Note: the PDK is modified. The flow below ran on ASAP7 with modified .lib files, in which the cells' delays, pin capacitances and power were randomly rescaled. The results are therefore not those of the original ASAP7. The other PDK files (.lef, .gds, wire RC) are unchanged.

### src/rtl/flag_branch_unit.sv
// -----------------------------------------------------------------------------
// flag_branch_unit
//
// Holds the architectural NZCV flag register and resolves ID-stage branches
// (B.cond, CBZ, CBNZ, B) for a 5-stage pipeline. The unit sits between the
// EX-stage ALU flag outputs and the ID-stage PC-select logic.
//
// A B.cond in ID can depend on a flag write that is still in EX. In that case
// the unit does one of two things:
//   BYPASS=1 : the branch sees the live EX flags in the same cycle.
//   BYPASS=0 : stall_o holds ID/IF for one cycle. The branch is then resolved
//              from the freshly written flags_q.
//
// Parameters
//   BYPASS    1 = forward EX flags to the ID branch, 0 = stall one cycle
//   AL_TAKEN  1 = condition 1111 is taken, 0 = condition 1111 is never taken
//
// Ports
//   clk            rising-edge clock
//   reset          synchronous, active-high reset
//   ex_valid       EX stage holds a live instruction
//   ex_set_flags   EX instruction writes NZCV
//   ex_zero        ALU Zero
//   ex_negative    ALU Negative
//   ex_overflow    ALU Overflow
//   ex_carry       ALU CarryOut
//   pipe_stall     external pipeline freeze; holds all state
//   flush          kill the instruction in ID
//   br_valid       ID holds a branch
//   br_kind        00 B.cond, 01 CBZ, 10 CBNZ, 11 B
//   br_cond        condition code (B.cond only)
//   br_reg_zero    tested register equals zero (CBZ/CBNZ)
//   flags_q        architectural flags {N,Z,C,V}
//   stall_o        flag-hazard hold request to ID/IF (combinational)
//   br_resolved_q  one-cycle pulse: a branch was resolved
//   br_taken_q     branch decision, valid while br_resolved_q=1
// -----------------------------------------------------------------------------
module flag_branch_unit #(
  parameter bit BYPASS   = 1'b1,
  parameter bit AL_TAKEN = 1'b1
) (
  input  logic       clk,
  input  logic       reset,
  input  logic       ex_valid,
  input  logic       ex_set_flags,
  input  logic       ex_zero,
  input  logic       ex_negative,
  input  logic       ex_overflow,
  input  logic       ex_carry,
  input  logic       pipe_stall,
  input  logic       flush,
  input  logic       br_valid,
  input  logic [1:0] br_kind,
  input  logic [3:0] br_cond,
  input  logic       br_reg_zero,
  output logic [3:0] flags_q,
  output logic       stall_o,
  output logic       br_resolved_q,
  output logic       br_taken_q
);

  // Branch kind encodings
  localparam logic [1:0] KIND_COND = 2'b00;
  localparam logic [1:0] KIND_CBZ  = 2'b01;
  localparam logic [1:0] KIND_CBNZ = 2'b10;
  localparam logic [1:0] KIND_B    = 2'b11;

  typedef enum logic {
    IDLE,
    WAIT_FLAGS
  } state_t;

  state_t     state_q;
  logic [3:0] pend_cond_q;  // condition of the B.cond parked during a stall

  logic       ex_flag_write;
  logic [3:0] ex_flags;
  logic [3:0] eff_flags;
  logic       decision;

  assign ex_flag_write = ex_valid & ex_set_flags;
  assign ex_flags      = {ex_negative, ex_zero, ex_carry, ex_overflow};

  // ---------------------------------------------------------------------------
  // Condition evaluation on an {N,Z,C,V} vector
  // ---------------------------------------------------------------------------
  function automatic logic cond_holds(input logic [3:0] cond,
                                      input logic [3:0] nzcv);
    logic n, z, c, v;
    n = nzcv[3];
    z = nzcv[2];
    c = nzcv[1];
    v = nzcv[0];
    case (cond)
      4'b0000: cond_holds = z;                 // EQ
      4'b0001: cond_holds = !z;                // NE
      4'b0010: cond_holds = c;                 // HS
      4'b0011: cond_holds = !c;                // LO
      4'b0100: cond_holds = n;                 // MI
      4'b0101: cond_holds = !n;                // PL
      4'b0110: cond_holds = v;                 // VS
      4'b0111: cond_holds = !v;                // VC
      4'b1000: cond_holds = c && !z;           // HI
      4'b1001: cond_holds = !c || z;           // LS
      4'b1010: cond_holds = (n == v);          // GE
      4'b1011: cond_holds = (n != v);          // LT
      4'b1100: cond_holds = !z && (n == v);    // GT
      4'b1101: cond_holds = z || (n != v);     // LE
      4'b1110: cond_holds = 1'b1;              // AL
      default: cond_holds = AL_TAKEN;          // 1111
    endcase
  endfunction

  // ---------------------------------------------------------------------------
  // Effective flags seen by an ID branch in this cycle
  // ---------------------------------------------------------------------------
  // NOTE: every always_comb output gets a default first, so no path can leave
  // it unassigned and infer a latch.
  always_comb begin
    eff_flags = flags_q;
    if (BYPASS && ex_flag_write) begin
      eff_flags = ex_flags;
    end
  end

  // Decision for a branch accepted directly from IDLE
  always_comb begin
    decision = 1'b0;
    case (br_kind)
      KIND_COND: decision = cond_holds(br_cond, eff_flags);
      KIND_CBZ:  decision = br_reg_zero;
      KIND_CBNZ: decision = !br_reg_zero;
      KIND_B:    decision = 1'b1;
      default:   decision = 1'b0;
    endcase
  end

  // Flag hazard: only a B.cond can depend on the EX flag write, and only
  // the stalling build raises the hold. A flushed branch needs no hold.
  assign stall_o = !BYPASS && (state_q == IDLE) && br_valid
                   && (br_kind == KIND_COND) && ex_flag_write && !flush;

  // ---------------------------------------------------------------------------
  // Architectural flag register
  // ---------------------------------------------------------------------------
  // The EX instruction is older than the one in ID, so flush does not block
  // the write. Only the external freeze holds it.
  // NOTE: sequential state uses non-blocking assignments so that every
  // register samples the pre-edge values of the others.
  always_ff @(posedge clk) begin
    if (reset) begin
      flags_q <= 4'b0000;
    end else if (ex_flag_write && !pipe_stall) begin
      flags_q <= ex_flags;
    end
  end

  // ---------------------------------------------------------------------------
  // Resolution FSM with registered outputs
  // ---------------------------------------------------------------------------
  always_ff @(posedge clk) begin
    if (reset) begin
      state_q       <= IDLE;
      pend_cond_q   <= 4'b0000;
      br_resolved_q <= 1'b0;
      br_taken_q    <= 1'b0;
    end else if (!pipe_stall) begin
      // Resolution is a pulse. br_taken_q keeps its last value.
      br_resolved_q <= 1'b0;
      case (state_q)
        IDLE: begin
          if (stall_o) begin
            // Park the branch. Its flags land in flags_q at this same edge.
            pend_cond_q <= br_cond;
            state_q     <= WAIT_FLAGS;
          end else if (br_valid && !flush) begin
            br_resolved_q <= 1'b1;
            br_taken_q    <= decision;
          end
        end
        WAIT_FLAGS: begin
          // ID is still holding the stalled branch, so it is resolved here
          // and not accepted a second time.
          state_q <= IDLE;
          if (!flush) begin
            br_resolved_q <= 1'b1;
            br_taken_q    <= cond_holds(pend_cond_q, flags_q);
          end
        end
        default: state_q <= IDLE;
      endcase
    end
  end

endmodule

### config.mk
export PLATFORM = asap7
export DESIGN_NAME = flag_branch_unit
export DESIGN_NICKNAME = d
export VERILOG_FILES = /design/src/rtl/flag_branch_unit.sv
export SDC_FILE = /design/constraint.sdc
export NUM_CORES = 1
export LEC_CHECK = 0
export ABC_AREA = 1
export BC_NLDM_LIB_FILES = /design/modified/asap7sc7p5t_AO_RVT_FF_nldm_211120.lib /design/modified/asap7sc7p5t_INVBUF_RVT_FF_nldm_220122.lib /design/modified/asap7sc7p5t_OA_RVT_FF_nldm_211120.lib /design/modified/asap7sc7p5t_SIMPLE_RVT_FF_nldm_211120.lib /design/modified/asap7sc7p5t_SEQ_RVT_FF_nldm_220123.lib
export BUFFER_PORTS_ARGS = -buffer_cell BUFx2_ASAP7_75t_R
export CORE_MARGIN = 1
export CORE_UTILIZATION = 40
export CORNER = BC
export CTS_CLUSTER_DIAMETER = 50
export DETAILED_ROUTE_END_ITERATION = 16
export PLACE_DENSITY_LB_ADDON = 0.2
export SYNTH_ARGS = -nofsm -noshare
export SYNTH_HDL_FRONTEND = slang
export SYNTH_SLANG_ARGS = --single-unit
### constraint.sdc
# times in ps, capacitances in fF
create_clock -name clk -period 501 [get_ports clk]
set_input_delay 50.1 -clock clk [delete_from_list [all_inputs] [get_ports clk]]
set_output_delay 50.1 -clock clk [all_outputs]
set_load 10 [all_outputs]
### asap7_excerpts/config.mk
# Some lines of asap7/config.mk
# A value set with ?= is a default, which the design's own settings replace.
export DONT_USE_CELLS          = *x1p*_ASAP7* *xp*_ASAP7*
export DONT_USE_CELLS          += SDF* ICG*
export MIN_ROUTING_LAYER       ?= M2
export MIN_CLK_ROUTING_LAYER   ?= M4
export MAX_ROUTING_LAYER       ?= M7
### asap7_excerpts/tech.lef
# Some lines of asap7/lef/asap7_tech_1x_201209.lef
LAYER M1
  TYPE ROUTING ;
  DIRECTION VERTICAL ;
  PITCH 0.036 ;
  WIDTH 0.018 ;
END M1
LAYER M2
  TYPE ROUTING ;
  DIRECTION HORIZONTAL ;
  WIDTH 0.018 ;
  PITCH 0.045 0.036 ;
END M2
LAYER M3
  TYPE ROUTING ;
  DIRECTION VERTICAL ;
  PITCH 0.036 ;
  WIDTH 0.018 ;
END M3
LAYER M4
  TYPE ROUTING ;
  DIRECTION HORIZONTAL ;
  PITCH 0.048 ;
  WIDTH 0.024 ;
END M4
LAYER M5
  TYPE ROUTING ;
  DIRECTION VERTICAL ;
  PITCH 0.048 ;
  WIDTH 0.024 ;
END M5
LAYER M6
  TYPE ROUTING ;
  DIRECTION HORIZONTAL ;
  PITCH 0.064 ;
  WIDTH 0.032 ;
END M6
LAYER M7
  TYPE ROUTING ;
  DIRECTION VERTICAL ;
  PITCH 0.064 ;
  WIDTH 0.032 ;
  TYPE ROUTING ;
  DIRECTION VERTICAL ;
END M7
# Some lines of asap7/lef/asap7sc7p5t_28_R_1x_220121a.lef
SITE asap7sc7p5t
  CLASS CORE ;
  SIZE 0.054 BY 0.270 ;
END asap7sc7p5t
### asap7_excerpts/setRC.tcl
# Some lines of asap7/setRC.tcl
# Resistance in kohm and capacitance in fF, per um of wire. Final timing uses extracted values instead.
set_layer_rc -layer M2 -resistance 4.62311E-02 -capacitance 1.84542E-01
set_layer_rc -layer M3 -resistance 3.63251E-02 -capacitance 1.53955E-01
set_layer_rc -layer M4 -resistance 2.03083E-02 -capacitance 1.89434E-01
set_layer_rc -layer M5 -resistance 1.93005E-02 -capacitance 1.71593E-01
set_layer_rc -layer M6 -resistance 1.18619E-02 -capacitance 1.76146E-01
set_layer_rc -layer M7 -resistance 1.25311E-02 -capacitance 1.47030E-01
set_wire_rc -signal -resistance 3.23151E-02 -capacitance 1.73323E-01
set_wire_rc -clock -resistance 5.13971E-02 -capacitance 1.44549E-01
### asap7_excerpts/modified/cells.lib
/* Modified .lib (not the original ASAP7 values) */
/* An excerpt, not the whole library; the values are the modified ones that the flow read. Cells:
   for some kinds of gate, the type with the most instances after synthesis (run 1). It also covers
   part of the worst setup path after layout (run 1). Delay tables are given for some arcs of that
   path, cut to the rows and columns near its slews and loads. Where several tables fit an arc's
   edges, the slowest sets its delay; tables that set no delay on this path are left out. The other
   tables are samples, cut to their first index points. Units and nominal conditions, the same in
   each file, are given once. Everything else is left out. */
/* /design/modified/asap7sc7p5t_AO_RVT_FF_nldm_211120.lib (modified) */
library (asap7sc7p5t_AO_RVT_FF_nldm_211120) {
  delay_model : table_lookup;
  capacitive_load_unit (1,ff);
  leakage_power_unit : "1pW";
  time_unit : "1ps";
  voltage_unit : "1V";
  nom_voltage : 0.77;
  lu_table_template (delay_template_7x7_x1) {
    variable_1 : input_net_transition;
    variable_2 : total_output_net_capacitance;
  }
  cell (AOI21x1_ASAP7_75t_R) {
    area : 0.11664;
    leakage_power () {
      value : 164.009;
    }
    pin (Y) {
      direction : output;
      function : "(!A1 * !B) + (!A2 * !B)";
      max_capacitance : 23.04;
      timing () {
        related_pin : "A2";
        timing_sense : negative_unate;
        timing_type : combinational;
        cell_rise (delay_template_7x7_x1) {
          index_1 ("10, 20");
          index_2 ("0.36, 0.72");
          values ( \
            "10.5611, 11.9346", \
            "12.7771, 14.3949" \
          );
        }
      }
    }
    pin (A1) {
      direction : input;
      capacitance : 1.32658;
    }
    pin (A2) {
      direction : input;
      capacitance : 1.16605;
    }
    pin (B) {
      direction : input;
      capacitance : 1.32853;
    }
  }
}
/* /design/modified/asap7sc7p5t_INVBUF_RVT_FF_nldm_220122.lib (modified) */
library (asap7sc7p5t_INVBUF_RVT_FF_nldm_211120) {
  lu_table_template (delay_template_7x7_x1) {
    variable_1 : input_net_transition;
    variable_2 : total_output_net_capacitance;
  }
  cell (BUFx2_ASAP7_75t_R) {
    area : 0.0729;
    pin (Y) {
      direction : output;
      function : "A";
      max_capacitance : 92.16;
      timing () {
        related_pin : "A";
        timing_sense : positive_unate;
        timing_type : combinational;
        cell_rise (delay_template_7x7_x1) {
          index_1 ("5, 10");
          index_2 ("5.76, 11.52");
          values ( \
            "14.0502, 19.715", \
            "15.1734, 20.8372" \
          );
        }
      }
    }
    pin (A) {
      direction : input;
      capacitance : 0.657828;
    }
  }
  cell (BUFx6f_ASAP7_75t_R) {
    area : 0.1458;
    leakage_power () {
      value : 542.734;
    }
    pin (Y) {
      direction : output;
      function : "A";
      max_capacitance : 184.32;
    }
    pin (A) {
      direction : input;
      capacitance : 1.5198;
    }
  }
  cell (INVx1_ASAP7_75t_R) {
    area : 0.04374;
    leakage_power () {
      value : 51.8598;
    }
    pin (Y) {
      direction : output;
      function : "!A";
      max_capacitance : 46.08;
      timing () {
        related_pin : "A";
        timing_sense : negative_unate;
        timing_type : combinational;
        cell_rise (delay_template_7x7_x1) {
          index_1 ("5, 10");
          index_2 ("0.72, 1.44, 2.88");
          values ( \
            "5.66287, 7.81609, 12.0325", \
            "7.27438, 9.64965, 13.847" \
          );
        }
      }
    }
    pin (A) {
      direction : input;
      capacitance : 0.840971;
    }
  }
}
/* /design/modified/asap7sc7p5t_OA_RVT_FF_nldm_211120.lib (modified) */
library (asap7sc7p5t_OA_RVT_FF_nldm_211120) {
  lu_table_template (delay_template_7x7_x1) {
    variable_1 : input_net_transition;
    variable_2 : total_output_net_capacitance;
  }
  power_lut_template (power_template_7x7_x1) {
    variable_1 : input_transition_time;
    variable_2 : total_output_net_capacitance;
  }
  cell (OA21x2_ASAP7_75t_R) {
    area : 0.10206;
    leakage_power () {
      value : 240.338;
    }
    pin (Y) {
      direction : output;
      function : "(A1 * B) + (A2 * B)";
      max_capacitance : 92.16;
      internal_power () {
        related_pin : "B";
        when : "(!A1 * A2)";
        rise_power (power_template_7x7_x1) {
          index_1 ("5, 10");
          index_2 ("1.44, 2.88, 5.76");
          values ( \
            "0.150348, 0.157306, 0.165059", \
            "0.146263, 0.152759, 0.160924" \
          );
        }
      }
    }
    pin (A1) {
      direction : input;
      capacitance : 0.686376;
    }
    pin (A2) {
      direction : input;
      capacitance : 0.719824;
    }
    pin (B) {
      direction : input;
      capacitance : 0.706316;
    }
  }
  cell (OAI21x1_ASAP7_75t_R) {
    area : 0.11664;
    pin (Y) {
      direction : output;
      function : "(!A1 * !A2) + (!B)";
      max_capacitance : 46.08;
      timing () {
        related_pin : "B";
        timing_sense : negative_unate;
        timing_type : combinational;
        when : "(!A1 * A2)";
        cell_fall (delay_template_7x7_x1) {
          index_1 ("5, 10, 20");
          index_2 ("0.72, 1.44");
          values ( \
            "6.35088, 7.86845", \
            "7.70627, 9.27358", \
            "9.57324, 11.6215" \
          );
        }
      }
    }
    pin (A1) {
      direction : input;
      capacitance : 1.37552;
    }
    pin (A2) {
      direction : input;
      capacitance : 1.1976;
    }
    pin (B) {
      direction : input;
      capacitance : 1.53057;
    }
  }
}
/* /design/modified/asap7sc7p5t_SIMPLE_RVT_FF_nldm_211120.lib (modified) */
library (asap7sc7p5t_SIMPLE_RVT_FF_nldm_250407) {
  lu_table_template (delay_template_7x7) {
    variable_1 : input_net_transition;
    variable_2 : total_output_net_capacitance;
  }
  power_lut_template (power_template_7x7) {
    variable_1 : input_transition_time;
    variable_2 : total_output_net_capacitance;
  }
  cell (AND3x1_ASAP7_75t_R) {
    area : 0.08748;
    cell_leakage_power : 70.9305;
    leakage_power () {
      value : 70.9305;
    }
    pin (Y) {
      direction : output;
      function : "(A * B * C)";
      max_capacitance : 46.08;
      timing () {
        related_pin : "A";
        timing_sense : positive_unate;
        timing_type : combinational;
        cell_rise (delay_template_7x7) {
          index_1 ("5, 10");
          index_2 ("0.72, 1.44");
          values ( \
            "14.2706, 16.59", \
            "15.4083, 17.7147" \
          );
        }
      }
    }
    pin (A) {
      direction : input;
      capacitance : 0.659855;
    }
    pin (B) {
      direction : input;
      capacitance : 0.618571;
    }
    pin (C) {
      direction : input;
      capacitance : 0.651871;
    }
  }
  cell (NAND2x1_ASAP7_75t_R) {
    area : 0.08748;
    cell_leakage_power : 102.232;
    leakage_power () {
      value : 102.232;
    }
    pin (Y) {
      direction : output;
      function : "(!A) + (!B)";
      max_capacitance : 46.08;
      internal_power () {
        related_pin : "B";
        rise_power (power_template_7x7) {
          index_1 ("5, 10, 20");
          index_2 ("0.72, 1.44, 2.88");
          values ( \
            "0.220143, 0.240688, 0.259485", \
            "0.200784, 0.218608, 0.23934", \
            "0.193939, 0.204603, 0.218908" \
          );
        }
      }
    }
    pin (A) {
      direction : input;
      capacitance : 0.927923;
    }
    pin (B) {
      direction : input;
      capacitance : 0.929273;
    }
  }
  cell (NAND2x2_ASAP7_75t_R) {
    area : 0.1458;
    pin (Y) {
      direction : output;
      function : "(!A) + (!B)";
      max_capacitance : 92.16;
      timing () {
        related_pin : "B";
        timing_sense : negative_unate;
        timing_type : combinational;
        cell_fall (delay_template_7x7) {
          index_1 ("5, 10, 20");
          index_2 ("1.44, 2.88, 5.76, 11.52");
          values ( \
            "5.09194, 6.60595, 9.52599, 15.2824", \
            "6.21005, 8.02399, 10.9992, 16.7697", \
            "7.51059, 9.90564, 13.7044, 19.7747" \
          );
        }
      }
    }
    pin (A) {
      direction : input;
      capacitance : 1.80522;
    }
    pin (B) {
      direction : input;
      capacitance : 1.91071;
    }
  }
  cell (NOR2x1_ASAP7_75t_R) {
    area : 0.08748;
    cell_leakage_power : 52.2951;
    leakage_power () {
      value : 52.2951;
    }
    pin (Y) {
      direction : output;
      function : "(!A * !B)";
      max_capacitance : 46.08;
      timing () {
        related_pin : "A";
        timing_sense : negative_unate;
        timing_type : combinational;
        cell_rise (delay_template_7x7) {
          index_1 ("5, 10, 20");
          index_2 ("0.72, 1.44");
          values ( \
            "7.68816, 9.82867", \
            "9.06912, 11.278", \
            "10.8482, 13.4818" \
          );
        }
      }
    }
    pin (A) {
      direction : input;
      capacitance : 1.23107;
    }
    pin (B) {
      direction : input;
      capacitance : 1.24773;
    }
  }
  cell (OR4x1_ASAP7_75t_R) {
    area : 0.10206;
    cell_leakage_power : 119.508;
    leakage_power () {
      value : 119.508;
    }
    pin (Y) {
      direction : output;
      function : "(A) + (B) + (C) + (D)";
      max_capacitance : 46.08;
      timing () {
        related_pin : "A";
        timing_sense : positive_unate;
        timing_type : combinational;
        cell_rise (delay_template_7x7) {
          index_1 ("5, 10, 20");
          index_2 ("0.72, 1.44, 2.88");
          values ( \
            "10.8746, 13.1199, 17.3309", \
            "12.4284, 14.6764, 18.8997", \
            "14.5703, 16.8631, 21.1223" \
          );
        }
      }
    }
    pin (A) {
      direction : input;
      capacitance : 0.591237;
    }
    pin (B) {
      direction : input;
      capacitance : 0.552281;
    }
    pin (C) {
      direction : input;
      capacitance : 0.551101;
    }
    pin (D) {
      direction : input;
      capacitance : 0.567399;
    }
  }
  cell (TIELOx1_ASAP7_75t_R) {
    area : 0.04374;
    cell_leakage_power : 2.54347;
    leakage_power () {
      value : 2.54347;
    }
    pin (L) {
      direction : output;
      function : "0";
    }
  }
}
/* /design/modified/asap7sc7p5t_SEQ_RVT_FF_nldm_220123.lib (modified) */
library (asap7sc7p5t_SEQ_RVT_FF_nldm_220123) {
  lu_table_template (delay_template_7x7) {
    variable_1 : input_net_transition;
    variable_2 : total_output_net_capacitance;
  }
  power_lut_template (passive_power_template_7x1) {
    variable_1 : input_transition_time;
  }
  cell (DFFHQNx1_ASAP7_75t_R) {
    area : 0.2916;
    leakage_power () {
      value : 203.442;
    }
    pin (QN) {
      direction : output;
      function : "IQN";
      max_capacitance : 46.08;
      timing () {
        related_pin : "CLK";
        timing_sense : non_unate;
        timing_type : rising_edge;
        cell_rise (delay_template_7x7) {
          index_1 ("5, 10, 20");
          index_2 ("0.72, 1.44, 2.88");
          values ( \
            "38.143, 41.9074, 48.0622", \
            "39.9204, 43.6398, 49.8016", \
            "42.8176, 46.5842, 52.7379" \
          );
        }
      }
    }
    pin (CLK) {
      direction : input;
      capacitance : 0.459369;
      internal_power () {
        when : "(!D * !QN)";
        fall_power (passive_power_template_7x1) {
          index_1 ("5, 10, 20");
          values ( \
            "0.58395, 0.579237, 0.575042" \
          );
        }
      }
    }
    pin (D) {
      direction : input;
      capacitance : 0.546788;
    }
    ff (IQN,IQNN) {
      clocked_on : "CLK";
      next_state : "!D";
    }
  }
}
The following results are with the modified .lib, not the original.
# After elaboration in Yosys (flattened, before gate mapping)
# Cells that the tools add are included.
classes:
  bitwise: 2
  div_mod_pow: 0
  n_mux: 5
  shift: 0
  n_reduce_logical: 16
  mul: 0
  eq_ne: 18
  order_cmp: 0
  addsub: 0
op_table:
  columns: ["cell", "n"]
  rows:
  - ["== test 4 bit, second input constant", 6]
  - ["== test 4 x 3 -> 1 bit, second input constant", 4]
  - ["case mux 1 bit (14 select lines)", 1]
  - ["== test 4 x 2 -> 1 bit, second input constant", 2]
  - ["logical NOT 1 bit", 7]
  - ["== test 2 bit, second input constant", 2]
  - ["== test 4 x 1 -> 1 bit, second input constant", 1]
  - ["logical AND 1 bit", 4]
  - ["logical NOT 4 bit", 1]
  - ["2-to-1 mux 4 bit", 1]
  - ["case mux 1 bit (4 select lines)", 1]
  - ["== test 2 x 1 -> 1 bit, second input constant", 1]
  - ["logical NOT 2 bit", 1]
  - ["logical OR 1 bit", 2]
  - ["2-to-1 mux 1 bit", 2]
  - ["AND reduction 2 bit", 1]
  - ["AND 1 bit", 1]
  - ["== test 1 bit", 1]
  - ["inequality test 1 bit", 1]
  - ["inverter 1 bit", 1]
word_totals:
  latchBits: 0
  elab_cells: 44
  regBits: 6
  inputBits: 18
  output_inout_bits: 7
  ramBits: 0
  rom_bits: 0
  memories: 0

# Longest topological paths before layout
# Gate-level depths: netlist (run 1).
depth:
  ltp_word: 7
  ltp_mapped: 11
  depth_no_buf: 10

# Worst setup path after synthesis (run 1)
# OpenSTA, ideal clock, no wires.
synth_timing:
  path_type: "reg-to-reg"
  startpoint: "reg flags_q[1]"
  endpoint: "reg br_taken_q"
  t_arrival_ps: 181.8
  synth_period_minus_slack_ps: 197.1
  setup_time_ps: 15.3
  required_time_ps: 485.7
  path_buffers: 0
  path_stages_with_launch: 10
  setup_slack_ps: 303.9
  path_cell_list: "DFFHQNx1 -> INVx1 -> NAND2x1 -> NAND2x1 -> OA21x2 -> NAND2x1 -> NAND2x1 -> NAND3x1 -> OAI21x1 -> AOI21x1"
synth_via:
  elab_chain_cells: 6
  elab_cells_between_ends: 7
  cone_classes: "mux (4); reduce/logical (3)"
synth_lines:
  columns: ["item", "line_no", "rtl"]
  rows:
  - ["start, declared", "56", "output logic [3:0] flags_q,"]
  - ["start signal, assigned", "154", "flags_q <= ex_flags;"]
  - ["2-to-1 mux 4 bit (*)", "121", "if (BYPASS && ex_flag_write) begin"]
  - ["logical NOT 1 bit", "98, 104", null]
  - ["logical OR 1 bit", "104", "4'b1001: cond_holds = !c || z;"]
  - ["case mux 1 bit (14 select lines) (*)", "94", "case (cond)"]
  - ["case mux 1 bit (4 select lines) (*)", "129", "case (br_kind)"]
  - ["2-to-1 mux 1 bit (*)", "176", "end else if (br_valid && !flush) begin"]
  - ["end signal, assigned", "178", "br_taken_q <= decision;"]
  - ["end signal, assigned", "187", "br_taken_q <= cond_holds(pend_cond_q, flags_q);"]
  - ["end, declared", "59", "output logic br_taken_q"]
# Mark *: on every way between the ends. The rest lies on a longest branch, timed or not. The select of a mux whose other input is x is not followed.
# A chain may end at the register's enable or synchronous reset.

# Worst setup path after layout (run 1)
layout_timing:
  startpoint: "in ex_set_flags"
  endpoint: "reg br_taken_q"
layout_via:
  elab_chain_cells: 7
  elab_cells_between_ends: 15
  cone_classes: "eq/ne (2); mux (4); bitwise (1); reduce/logical (8)"
layout_lines:
  columns: ["item", "line_no", "rtl"]
  rows:
  - ["start, declared", "45", "input logic ex_set_flags,"]
  - ["AND 1 bit (*)", "81", "assign ex_flag_write = ex_valid & ex_set_flags;"]
  - ["2-to-1 mux 4 bit (*)", "121", null]
  - ["inequality test 1 bit, or another cell as far along", "106, 108", null]
  - ["logical OR 1 bit, or another cell as far along", "108", "4'b1101: cond_holds = z || (n != v);"]
  - ["case mux 1 bit (14 select lines) (*)", "94", null]
  - ["case mux 1 bit (4 select lines) (*)", "129", null]
  - ["2-to-1 mux 1 bit (*)", "176", null]
# Marked as above.

# Use of the excerpt's cells after synthesis (run 1)
synth_cells_by_type:
  columns: ["cell_type", "n", "total_area_um2"]
  rows:
  - ["NAND2x1", 23, 2.012]
  - ["INVx1", 16, 0.700]
  - ["OA21x2", 9, 0.919]
  - ["NAND2x2", 7, 1.021]
  - ["AND3x1", 7, 0.612]
  - ["NOR2x1", 7, 0.612]
  - ["DFFHQNx1", 6, 1.750]
  - ["OAI21x1", 4, 0.467]
  - ["BUFx6f", 2, 0.292]
  - ["AOI21x1", 2, 0.233]
  - ["OR4x1", 1, 0.102]
  - ["BUFx2", 1, 0.073]
  - ["TIELOx1", 1, 0.044]
  - ["types not in the excerpt (5)", 17, 2.100]
  - ["total", 103, 10.935]

# Slew, load and delay along the final worst setup path (run 1)
# Loads are pin plus wire capacitance. Wire resistance can move a delay away from a plain table lookup.
layout_path_start:
  path_type: "input-to-reg"
  port_arrival_ps: 50.1
layout_path_arcs:
  columns: ["cell_type", "pins", "edges", "input_wire_delay_ps", "input_transition_ps", "load_fF", "arc_delay_ps"]
  rows:
  - ["BUFx2", "A -> Y", "rise -> rise", 0.0, 0.1, 7.52, 14.4]
  - ["NAND2x2", "B -> Y", "rise -> fall", 0.6, 19.2, 7.32, 14.8]
  - ["NAND2x1", "B -> Y", "fall -> rise", 0.4, 21.9, 1.91, 14.4]
  - ["NAND2x2", "A -> Y", "rise -> fall", 0.2, 21.1, 3.04, 9.5]
  - ["NAND2x2", "A -> Y", "fall -> rise", 0.2, 13.3, 3.26, 12.7]
  - ["NAND2x2", "B -> Y", "rise -> fall", 0.2, 15.5, 2.47, 8.4]
  - ["NAND2x1", "B -> Y", "fall -> rise", 0.2, 10.7, 1.57, 10.2]
  - ["OAI21x1", "B -> Y", "rise -> fall", 0.1, 14.9, 1.43, 10.4]
  - ["NAND3x1", "C -> Y", "fall -> rise", 0.2, 12.5, 1.24, 14.5]
  - ["OAI21x1", "A2 -> Y", "rise -> fall", 0.1, 17.4, 1.21, 9.1]
  - ["AOI21x1", "A2 -> Y", "fall -> rise", 0.1, 11.6, 0.61, 11.9]
layout_capture:
  t_arrival_ps: 182.7
  required_time_ps: 506.0
  setup_slack_ps: 323.3

The following results are with the modified .lib, not the original.
==> summary.txt, run 1 <==
Synthesis
  – FF+latch count, synth: 6
  – Primary FF master, synth: DFFHQNx1
  – Area share of the largest cell type after synthesis: 0.1840
  – Post-synth top area cell: NAND2x1
  – Post-synth top cells: NAND2x1 (23), INVx1 (16), OA21x2 (9)
  – Netlist cell types: 18
  – Syn Nets: 121
  – Syn_area_per_cell: 0.1062 um2
  – Sequential-to-total area share from yosys stat: 0.1600
  – Cell Area, Synth: 10.94 um2
  – Top post-synthesis cells by area: NAND2x1 (18%), DFFHQNx1 (16%), NAND3x1 (12%)
  – Most numerous cell in the Yosys netlist: NAND2x1
  – Post-Synthesis Cells: 103
  – Ys async rst share: 0
  – Synth warn: 1

Final layout
  – Final core occ: 0.5104
  – Layout cell share with drive strength beyond 1: 0.3968
  – # nets final: 146
  – Antenna Cells: 0
  – Design area: 13.57 um2
  – Seq. cell area: around 1.7 um2
  – Syn-to-layout area delta: 24.13%
  – Area of the multi-input gates: 7.932 um2
  – Fillcell total: 169
  – Post-Layout Cell Count: 164

Route
  – M4 WL: 17 um
  – Remaining DRCs: 0
  – DR WL M3: 86 um
  – DRT Pass-1 Iters: 2
  – Total number of vias: between 800 and 900
  – Drt total wl: 191 um
  – 1st-iter DRT viols: 15
  – Post-DRT Antenna Nets: 0
  – Via-per-instance ratio: ~5.1
  – Wire length on M2: approximately 74 um
  – Drt wl/cell: roughly 1.2 um

Clock tree
  – Post-CTS Hold Buffers: 0
  – TritonCTS clock tree: built
  – Clock latency on the worst-skew pair: 19 ps
  – Setup repair bufs after CTS: 0
  – CTS resizes: 0
  – Cts bufs inserted: 3
  – # clock sinks: 6
  – Reg clk slew, reported paths: about 6.7 ps
  – Htree depth: 1
  – Clock Root Buffer: BUFx2
  – Clock Tree Buf Depth: 2

Place
  – Gpl congestion: 0.4633
  – HPWL after detailed placement: 173.3 um
  – Dpl ws: 302.5 ps
  – Area after DPL: approximately 13 um2
  – DP Cell Count: 161
  – I/O Buffers: 23

STA
  – Final Cycle Share: 0.3547
  – Headroom to the max-slew limit: 0.8702
  – Final Hold Viols: 0
  – Slew @ Worst Pin: approximately 42 ps
  – Final Max Tran Viols: 0
  – Setup WS post-layout: 323.3 ps
  – Clock skew: 0.8836 ps
  – RSZ-0062 raised after global routing: no
  – Fin crit period: 177.7 ps
  – Setup_tns: 0 ps
  – Final Setup Violations: 0
  – Fmax: 5628 MHz

Setup path
  – WS Path Type: primary input to register
  – Cells on worst reg2reg path: 10
  – RR Endpoint: br_taken_q$_SDFFE_PP0P_
  – Worst R2R Setup Slack: about 330 ps
  – Startpoint Class: primary input
  – Crit Path Max Fanout: 7
  – Worst r2r src: flags_q[0]$_SDFFE_PP0P_
  – CP arrival: 183 ps
  – Worst path required time: 506 ps
  – CP Capture Type: register

Min path
  – Hold Path Sink: flags_q[1]$_SDFFE_PP0P_
  – Hold path start: ex_carry
  – Hold path depth: 2
  – HP Class: primary input to register

Global route
  – Grt total ovfl: 0
  – Vias in the first global route: between 800 and 900
  – Largest net degree at the start of global routing: 8
  – Total GRT Usage: 0.05059
  – First-pass GRT wire length: 331 um

Die
  – Width of the die: ~7.2 um
  – Core Area: between 20 and 30 um2
  – Rows: 19
  – Die Span Y: 7.228 um
  – Starting density of the core: 0.4112
  – Num ports: 25
  – DIE AREA: 52.24 um2

Pwr
  – Worst VDD drop: 0.001329 V
  – P per Cell Area: about 4200 nW/um2
  – Static Leakage: 13.61 nW

Run
  – Max-Cap Viols: 0

Outcome
  – Status: finished clean
-- power by group --
part | internal (mW) | switching, mW
Clock | 0.00670 | 0.00629
Combinational | 0.00896 | 0.0186
Sequential | 0.0156 | 0.000654
Total | 0.0313 | 0.0255
-- through the flow --
stage	total power [mW]	hold WS [ps]
2_1_floorplan	0.03844	54.25
3_3_place_gp	0.04405	54.73
3_5_place_dp	0.04417	54.81
4_1_cts	0.05706	43.68
5_1_grt	0.05906	43.42
6_report	0.05678	43.58
-- worst max-delay path: stages --
cell and delay, ps:
BUFx2 14, NAND2x2 15, NAND2x1 14, NAND2x2 10, NAND2x2 13, NAND2x2 8
NAND2x1 10, OAI21x1 10, NAND3x1 15, OAI21x1 9, AOI21x1 12
-- how the worst max path moves through the flow --
stage                            startpoint                 endpoint  slack [ps]  cells after the start
global placement               ex_set_flags  br_taken_q$_SDFFE_PP0P_         303                     11
global route                   ex_set_flags  br_taken_q$_SDFFE_PP0P_         316                     11
finish                         ex_set_flags  br_taken_q$_SDFFE_PP0P_         323                     11
CTS                            ex_set_flags  br_taken_q$_SDFFE_PP0P_         323                     11
detailed placement             ex_set_flags  br_taken_q$_SDFFE_PP0P_         302                     11
floorplan           flags_q[1]$_SDFFE_PP0P_  br_taken_q$_SDFFE_PP0P_         304                      9
-- cell type report --
cell class	count	share of cell area
Clock buffer	3	0.01611
Inverter	18	0.06230
Multi-Input combinational cell	75	0.5843
Sequential cell	6	0.1289
Tap cell	38	0.08163
Tie cell	1	0.003222
Timing Repair Buffer	23	0.1235
-- layer usage --
layer | up-vias | GRT usage | share of wire
M2 | 420 | 0.1050 | 0.39
M7 | - | 0 | 0
M3 | 35 | 0.09497 | 0.45
M5 | 0 | 0.02492 | 0.063
M4 | 13 | 0.02437 | 0.089
M6 | 0 | 0 | 0
M1 | 369 | - | -
-- cells in the final DEF (no fill, tap or decap), types with 6 or more instances in the layout --
| cell | n |
|---|---|
| BUFx2 | 26 |
| NOR2x1 | 7 |
| NAND3x1 | 8 |
| INVx1 | 16 |
| OA21x2 | 9 |
| NAND2x2 | 7 |
| AND3x1 | 7 |
| DFFHQNx1 | 6 |
| NAND2x1 | 23 |
-- cell families after synthesis --
| kind of cell | after synthesis | share of synthesized area |
|---|---|---|
| and+or+nand+nor | 57 | 0.5480 |
| buffers and inverters | 21 | 0.1107 |
| AOI/OAI and AO/OA | 18 | 0.1773 |
| DFF | 6 | 0.1600 |
| other | 1 | 0.004000 |
-- sequential cells by signal, summed over array words and instances, names as in the netlist --
name / count
br_resolved_q: 1
br_taken_q: 1
flags_q: 4
No activity file was read; power rests on OpenSTA's default activity.
==> run 2, diff against run 1 <==
clock period = 150 ps   (was 501 ps; I/O delays follow)
The following results are with the modified .lib, not the original.
==> run 2 against run 1 <==
First-iteration DRC count decreased by 47%; utilization increased by 5.2 points; hold slack got worse by 35 ps; the run now ends with setup timing unresolved; setup slack got worse by 340 ps; clock-buffer cell count unchanged; highest routed layer unchanged; sequential cell count unchanged; clock skew decreased by 0.15 ps; via count increased by 5.3%; combinational power increased to 3.8 times the previous value; final cell count increased by 9.1%; final area increased by 10%.
==> summary.txt, run 2 (same netlist as run 1, synthesis figures left out) <==
Outcome
  – Status: finished, violations left
  – Failing checks: setup timing

Clock tree
  – # clock sinks: 6 (unchanged)
  – Htree depth: 1 (unchanged)
  – Clock Root Buffer: BUFx2
  – Cts bufs inserted: 3 (unchanged)
  – Clock latency on the worst-skew pair: 19 ps (about the same)
  – TritonCTS clock tree: built
  – Clock Tree Buf Depth: 2 (unchanged)
  – Reg clk slew, reported paths: 6 ps (about the same)
  – Post-CTS Hold Buffers: 0 (unchanged)
  – Setup repair bufs after CTS: 0 (unchanged)

Place
  – HPWL after detailed placement: 186 um (+7.3%)
  – DP Cell Count: 176 (+9.3%)
  – I/O Buffers: 23 (unchanged)
  – Area after DPL: 14.74 um2 (+10%)
  – Dpl ws: -20.12 ps (-322.6 ps)
  – Gpl congestion: 0.4993 (+7.8%)

Final layout
  – Top reg by flops: flags_q
  – Fillcell total: 169 (unchanged)
  – Design area: 14.96 um2 (+10%)
  – Syn-to-layout area delta: 36.80%
  – # nets final: 161 (+10%)
  – Post-Layout Cell Count: 179 (+9.1%)
  – Final core occ: 0.5625 (+0.05208)
  – Most common cell after layout, fill and taps aside: BUFx2
  – Antenna Cells: 0 (unchanged)
  – Most frequent cells in the layout: BUFx2 (26), NAND2x1 (22), INVx1 (15), BUFx3 (15), OA21x2 (9)
  – Max reg flops: 4 (unchanged)
  – Layout cell share with drive strength beyond 1: 0.4752 (+0.07835)
  – Top Registers: flags_q (4), br_resolved_q (1), br_taken_q (1)

Setup path
  – Worst path required time: 156 ps (-350 ps)
  – CP arrival: 176 ps (-7 ps)
  – Crit path top cell by count: NAND2x1
  – WS Path Type: register to register
  – Crit path cell chain: INVx3 -> NAND2x1 -> NAND2x1 -> NAND2x2 -> NAND3x1 -> NAND2x1 -> NAND2x1 -> NAND3x1 -> OAI21x1 -> AOI21x1
  – Startpoint Class: register
  – Largest stage delay, worst path: 51 ps (+36 ps)
  – CP Capture Type: register
  – CP max stage cell: DFFHQNx1
  – Crit Path Max Fanout: 2 (-5)

Pwr
  – Total Power: 201.9 uW (+260%)
  – Reg power frac: 0.270 (-0.016)
  – Clk pwr share: 0.214 (-0.015)
  – Net Sw Frac: 0.4385 (-0.01082)
  – Pint: 113.4 uW (+260%)
  – Psw: 88.55 uW (+250%)
  – Worst VDD drop: 0.004553 V (+240%)
  – P per Cell Area: 13500 nW/um2 (+220%)
  – Combinational share of power: 0.516 (+0.031)
  – Static Leakage: 16.31 nW (+20%)

STA
  – Setup_tns: -19.83 ps (-19.83 ps)
  – Clock skew: 0.7378 ps (-0.1457 ps)
  – Headroom to the max-slew limit: 0.8699 (about the same)
  – Final Hold Viols: 0 (unchanged)
  – Final Cycle Share: 1.132
  – Final hold slack: 8.403 ps (-35.18 ps)
  – Final Max Tran Viols: 0 (unchanged)
  – Fmax: 5888 MHz
  – Setup WS post-layout: -19.83 ps (-343.1 ps)
  – Final Setup Violations: 1 (+1)
  – Fin crit period: 169.8 ps
  – RSZ-0062 raised after global routing: yes
  – Slew @ Worst Pin: 41.64 ps (+0.09280 ps)

Route
  – Post-DRT Antenna Nets: 0 (unchanged)
  – Drt wl/cell: 1.134 um (-2.6%)
  – Drt total wl: 203 um (+6.3%)
  – M4 WL: 16 um (-5.9%)
  – 1st-iter DRT viols: 8 (-7)
  – DR WL M3: 98 um (+14%)
  – Via-per-instance ratio: 4.922 (-3.6%)
  – Remaining DRCs: 0 (unchanged)
  – Wire length on M2: 75 um (+1.4%)
  – Total number of vias: 881 (+5.3%)
  – DRT Pass-1 Iters: 2 (unchanged)

Global route
  – Total GRT Usage: 0.05415 (+0.003558)
  – Grt total ovfl: 0 (unchanged)
  – Largest net degree at the start of global routing: 8 (unchanged)
  – Vias in the first global route: 930 (+10%)
  – First-pass GRT wire length: 352 um (+6.3%)

Min path
  – HP Class: primary input to register

Die
  – Starting density of the core: 0.4112 (unchanged)
  – Core Area: 26.59 um2 (unchanged)
  – Die Span Y: 7.228 um (unchanged)
  – DIE AREA: 52.24 um2 (unchanged)
  – Width of the die: 7.228 um (unchanged)
  – Num ports: 25 (unchanged)
  – Rows: 19 (unchanged)

Run
  – Max-Cap Viols: 0 (unchanged)
-- run 2: cell type report --
class                   instances  area [um2]  share of cell area
clock buffers                   3      0.2187             0.01462
flip-flops and latches          6       1.750              0.1170
well taps                      38       1.108             0.07407
tie cells                       1     0.04374            0.002924
inverters                      18      0.8602             0.05750
repair buffers                 38       2.989              0.1998
multi-input cells              75       7.990              0.5341
-- run 2: what timing repair did --
action                                 in CTS  in global routing
endpoints found under the hold margin       0                  0
resized for setup                           0                  0
setup endpoints to repair                   1                  1
-- run 2: power groups by stage --
stage                     sequential, mW  clock (mW)  combinational (mW)
after floorplan                   0.0551           0              0.0739
after global placement            0.0552           0               0.104
after detailed placement          0.0552           0               0.105
after CTS                         0.0544      0.0445               0.105
after global routing              0.0545      0.0474               0.109
final                             0.0544      0.0433               0.104
-- run 2: critical path, delay by kind of cell, from the launching register on --
family | cells | cell delay, ps
AO/OA/AOI/OAI | 2 | 20
buffers and inverters | 1 | 9
flip-flops | 1 | 51
AND/OR/NAND/NOR | 7 | 75
-- run 2: final timing paths --
| kind | from | to | slack [ps] | depth (start not counted) |
|---|---|---|---|---|
| setup / recovery | flags_q[0]$_SDFFE_PP0P_ | br_taken_q$_SDFFE_PP0P_ | -20 | 10 |
| hold / removal | ex_carry | flags_q[1]$_SDFFE_PP0P_ | 8 | 2 |
| setup reg to reg | flags_q[0]$_SDFFE_PP0P_ | br_taken_q$_SDFFE_PP0P_ | -20 | 10 |
| hold reg to reg | br_taken_q$_SDFFE_PP0P_ | br_taken_q$_SDFFE_PP0P_ | 55 | 3 |
-- run 2: metal layers --
metal,GRT usage,vias up,part of all wire
M2,0.1008,439,0.37
M1,-,399,-
M6,0,0,0
M7,0,-,0
M4,0.02600,15,0.079
M5,0.02907,0,0.064
M3,0.1099,28,0.48
==> run 3, diff against run 2 <==
ABC_AREA = not set   (was 1)
The following results are with the modified .lib, not the original.
==> run 3 against run 2 <==
The run still ends with setup timing unresolved; setup slack got worse by 37 ps; final area shrank 15%; synthesized area fell by 23%; highest routed layer unchanged.
==> summary.txt, run 3 <==
STA
  – Final Hold Viols: 0 (unchanged)
  – Final Cycle Share: 1.380 (+0.2482)
  – Headroom to the max-slew limit: 0.8798 (+0.009921)
  – RSZ-0062 raised after global routing: yes
  – Final Setup Violations: 1 (unchanged)
  – Final Max Tran Viols: 0 (unchanged)
  – Fmax: 4830 MHz (-18%)
  – Clock skew: 0.5823 ps (-0.1555 ps)
  – Setup WS post-layout: -57.05 ps (-37.22 ps)
  – Fin crit period: 207.1 ps (+37.22 ps)
  – Slew @ Worst Pin: 38.46 ps (-3.175 ps)

Final layout
  – Most frequent cells in the layout: BUFx2 (26), BUFx3 (17), INVx1 (12), AO21x1 (6), DFFHQNx1 (6)
  – Top reg by flops: flags_q
  – Antenna Cells: 0 (unchanged)
  – Syn-to-layout area delta: 50.52%
  – Design area: 12.64 um2 (-15%)
  – Layout cell share with drive strength beyond 1: 0.5897 (+0.1146)
  – Post-Layout Cell Count: 149 (-17%)
  – Max reg flops: 4 (unchanged)
  – # nets final: 137 (-15%)
  – Final core occ: 0.6451 (+0.08259)
  – Top Registers: flags_q (4), br_resolved_q (1), br_taken_q (1)
  – Most common cell after layout, fill and taps aside: BUFx2

Global route
  – Grt total ovfl: 0 (unchanged)
  – Largest net degree at the start of global routing: 8 (unchanged)
  – Vias in the first global route: 848 (-8.8%)
  – Total GRT Usage: 0.05917 (+0.005022)
  – First-pass GRT wire length: 330 um (-6.3%)

Synthesis
  – Area share of the largest cell type after synthesis: 0.2083 (+0.02433)
  – Synth warn: 1 (unchanged)
  – Sequential-to-total area share from yosys stat: 0.2083 (+0.04833)
  – Cell Area, Synth: 8.398 um2 (-23%)
  – Primary FF master, synth: DFFHQNx1
  – Post-synth top cells: INVx1 (12), AO21x1 (6), DFFHQNx1 (6)
  – FF+latch count, synth: 6 (unchanged)
  – Syn Nets: 93 (-23%)
  – Syn_area_per_cell: 0.1120 um2 (+5.5%)
  – Post-synth top area cell: DFFHQNx1
  – Top post-synthesis cells by area: DFFHQNx1 (21%), OA211x2 (6.9%), AO21x1 (6.3%)
  – Netlist cell types: 27 (+9)
  – Post-Synthesis Cells: 75 (-27%)
  – Most numerous cell in the Yosys netlist: INVx1
  – Ys async rst share: 0 (unchanged)

Route
  – Drt total wl: 186 um (-8.4%)
  – Total number of vias: 786 (-11%)
  – Remaining DRCs: 0 (unchanged)
  – Wire length on M2: 64 um (-15%)
  – Via-per-instance ratio: 5.275 (+7.2%)
  – DR top layer: M5
  – DRT Pass-1 Iters: 2 (unchanged)
  – Post-DRT Antenna Nets: 0 (unchanged)
  – 1st-iter DRT viols: 8 (unchanged)
  – DR WL M3: 99 um (+1.0%)
  – Drt wl/cell: 1.248 um (+10%)
  – M4 WL: 11 um (-31%)

Pwr
  – Static Leakage: 15.03 nW (-7.9%)
  – P per Cell Area: 14930 nW/um2 (+11%)
  – Worst VDD drop: 0.004166 V (-8.5%)

Place
  – Area after DPL: 12.42 um2 (-16%)
  – DP Cell Count: 146 (-17%)
  – HPWL after detailed placement: 165.2 um (-11%)
  – Gpl congestion: 0.4810 (-3.7%)
  – Dpl ws: -56.45 ps (-36.33 ps)
  – I/O Buffers: 23 (unchanged)

Clock tree
  – Cts bufs inserted: 3 (unchanged)
  – Htree depth: 1 (unchanged)
  – # clock sinks: 6 (unchanged)
  – Post-CTS Hold Buffers: 0 (unchanged)
  – Clock latency on the worst-skew pair: 19 ps (about the same)
  – Clock Tree Buf Depth: 2 (unchanged)
  – Clock Root Buffer: BUFx2
  – CTS resizes: 0 (unchanged)
  – Setup repair bufs after CTS: 0 (unchanged)
  – TritonCTS clock tree: built
  – Reg clk slew, reported paths: 6 ps (about the same)

Die
  – Rows: 16 (-3)
  – Width of the die: 6.582 um (-8.9%)
  – Num ports: 25 (unchanged)
  – Die Span Y: 6.582 um (-8.9%)
  – Starting density of the core: 0.4286 (+0.01737)
  – Core Area: 19.60 um2 (-26%)
  – DIE AREA: 43.32 um2 (-17%)

Min path
  – HP Class: primary input to register

Setup path
  – CP arrival: 213 ps (+37 ps)
  – CP Capture Type: register
  – WS Path Type: register to register
  – Crit. path cell count: 7 (-3)
  – Worst r2r src: flags_q[1]$_SDFFE_PP0P_
  – RR Endpoint: br_taken_q$_SDFFE_PP0P_
  – Cells on worst reg2reg path: 7 (-3)
  – Buf/Inv on CP: 1 (unchanged)
  – Crit path cell chain: INVx3 -> AO21x2 -> AO32x1 -> AOI221x1 -> XNOR2x2 -> AOI211x1 -> OAI22x1
  – Worst Setup SP: flags_q[1]$_SDFFE_PP0P_
  – Crit Path Max Fanout: 3 (+1)
  – Startpoint Class: register
  – Worst path required time: 156 ps (about the same)
  – Critical Path Sink: br_taken_q$_SDFFE_PP0P_
  – Largest stage delay, worst path: 47 ps (-4 ps)
  – CP top delay family: compound AO/OA/AOI/OAI gates
  – Worst R2R Setup Slack: -57 ps (-37 ps)
  – CP max stage cell: DFFHQNx1

Run
  – Max-Cap Viols: 0 (unchanged)

Outcome
  – Failing checks: setup timing
  – Status: finished, violations left
[run 3: cell count changes after synthesis, moves of 5 or more]
cell | previous run | this run
NAND2x1 | 23 | 4
NAND3x1 | 8 | 0
OA21x2 | 9 | 3
AO21x1 | 1 | 6
NAND2x2 | 7 | 1
[run 3: how the worst min path moves through the flow]
stage	start	end	slack, ps	cells past startpoint
final	reset	br_resolved_q$_SDFFE_PP0N_	3	2
after global routing	reset	br_resolved_q$_SDFFE_PP0N_	3	2
after CTS	reset	br_resolved_q$_SDFFE_PP0N_	2	2
after detailed placement	reset	br_resolved_q$_SDFFE_PP0N_	23	2
after global placement	reset	br_resolved_q$_SDFFE_PP0N_	23	2
after floorplan	reset	br_resolved_q$_SDFFE_PP0N_	11	1
[run 3: layout make-up]
type / count / area [um2]
well taps: 32 / 0.9331
repair buffers: 40 / 3.164
flip-flops and latches: 6 / 1.750
fillers: 114 / 6.955
multi-input cells: 54 / 5.934
inverters: 13 / 0.5978
clock buffers: 3 / 0.2187
tie cells: 1 / 0.04374
[run 3: cell families (layout without fill, tap and decap cells)]
| kind of cell | after synthesis | after routing | share of synthesized area |
|---|---|---|---|
| AND/OR/NAND/NOR | 27 | 27 | 0.3073 |
| AO/OA/AOI/OAI | 24 | 24 | 0.3420 |
| buffers and inverters | 14 | 56 | 0.07986 |
| flip-flops | 6 | 6 | 0.2083 |
| XOR/XNOR | 3 | 3 | 0.05729 |
| other | 1 | 1 | 0.005208 |
[run 3: through the flow]
stage | total power [mW] | hold slack (ps) | TNS (ps)
after global placement | 0.1450 | 22.90 | -53.39
after global routing | 0.1951 | 3.182 | -62.66
after CTS | 0.1891 | 2.496 | -56.65
final | 0.1887 | 2.993 | -57.05
after floorplan | 0.1111 | 10.65 | -70.81
after detailed placement | 0.1458 | 23.32 | -56.45
[run 3: power by group]
group          switching, mW  internal, mW
combinational         0.0502        0.0401
sequential           0.00243        0.0524
clock                 0.0212        0.0224
total                 0.0738         0.115
[run 3: per-layer routing]
metal  global-route usage  up-vias
M1                      -      341
M4                0.02772       20
M7                      0        -
M5                0.02333        0
M6                      0        0
M2                 0.1018      388
M3                 0.1332       37
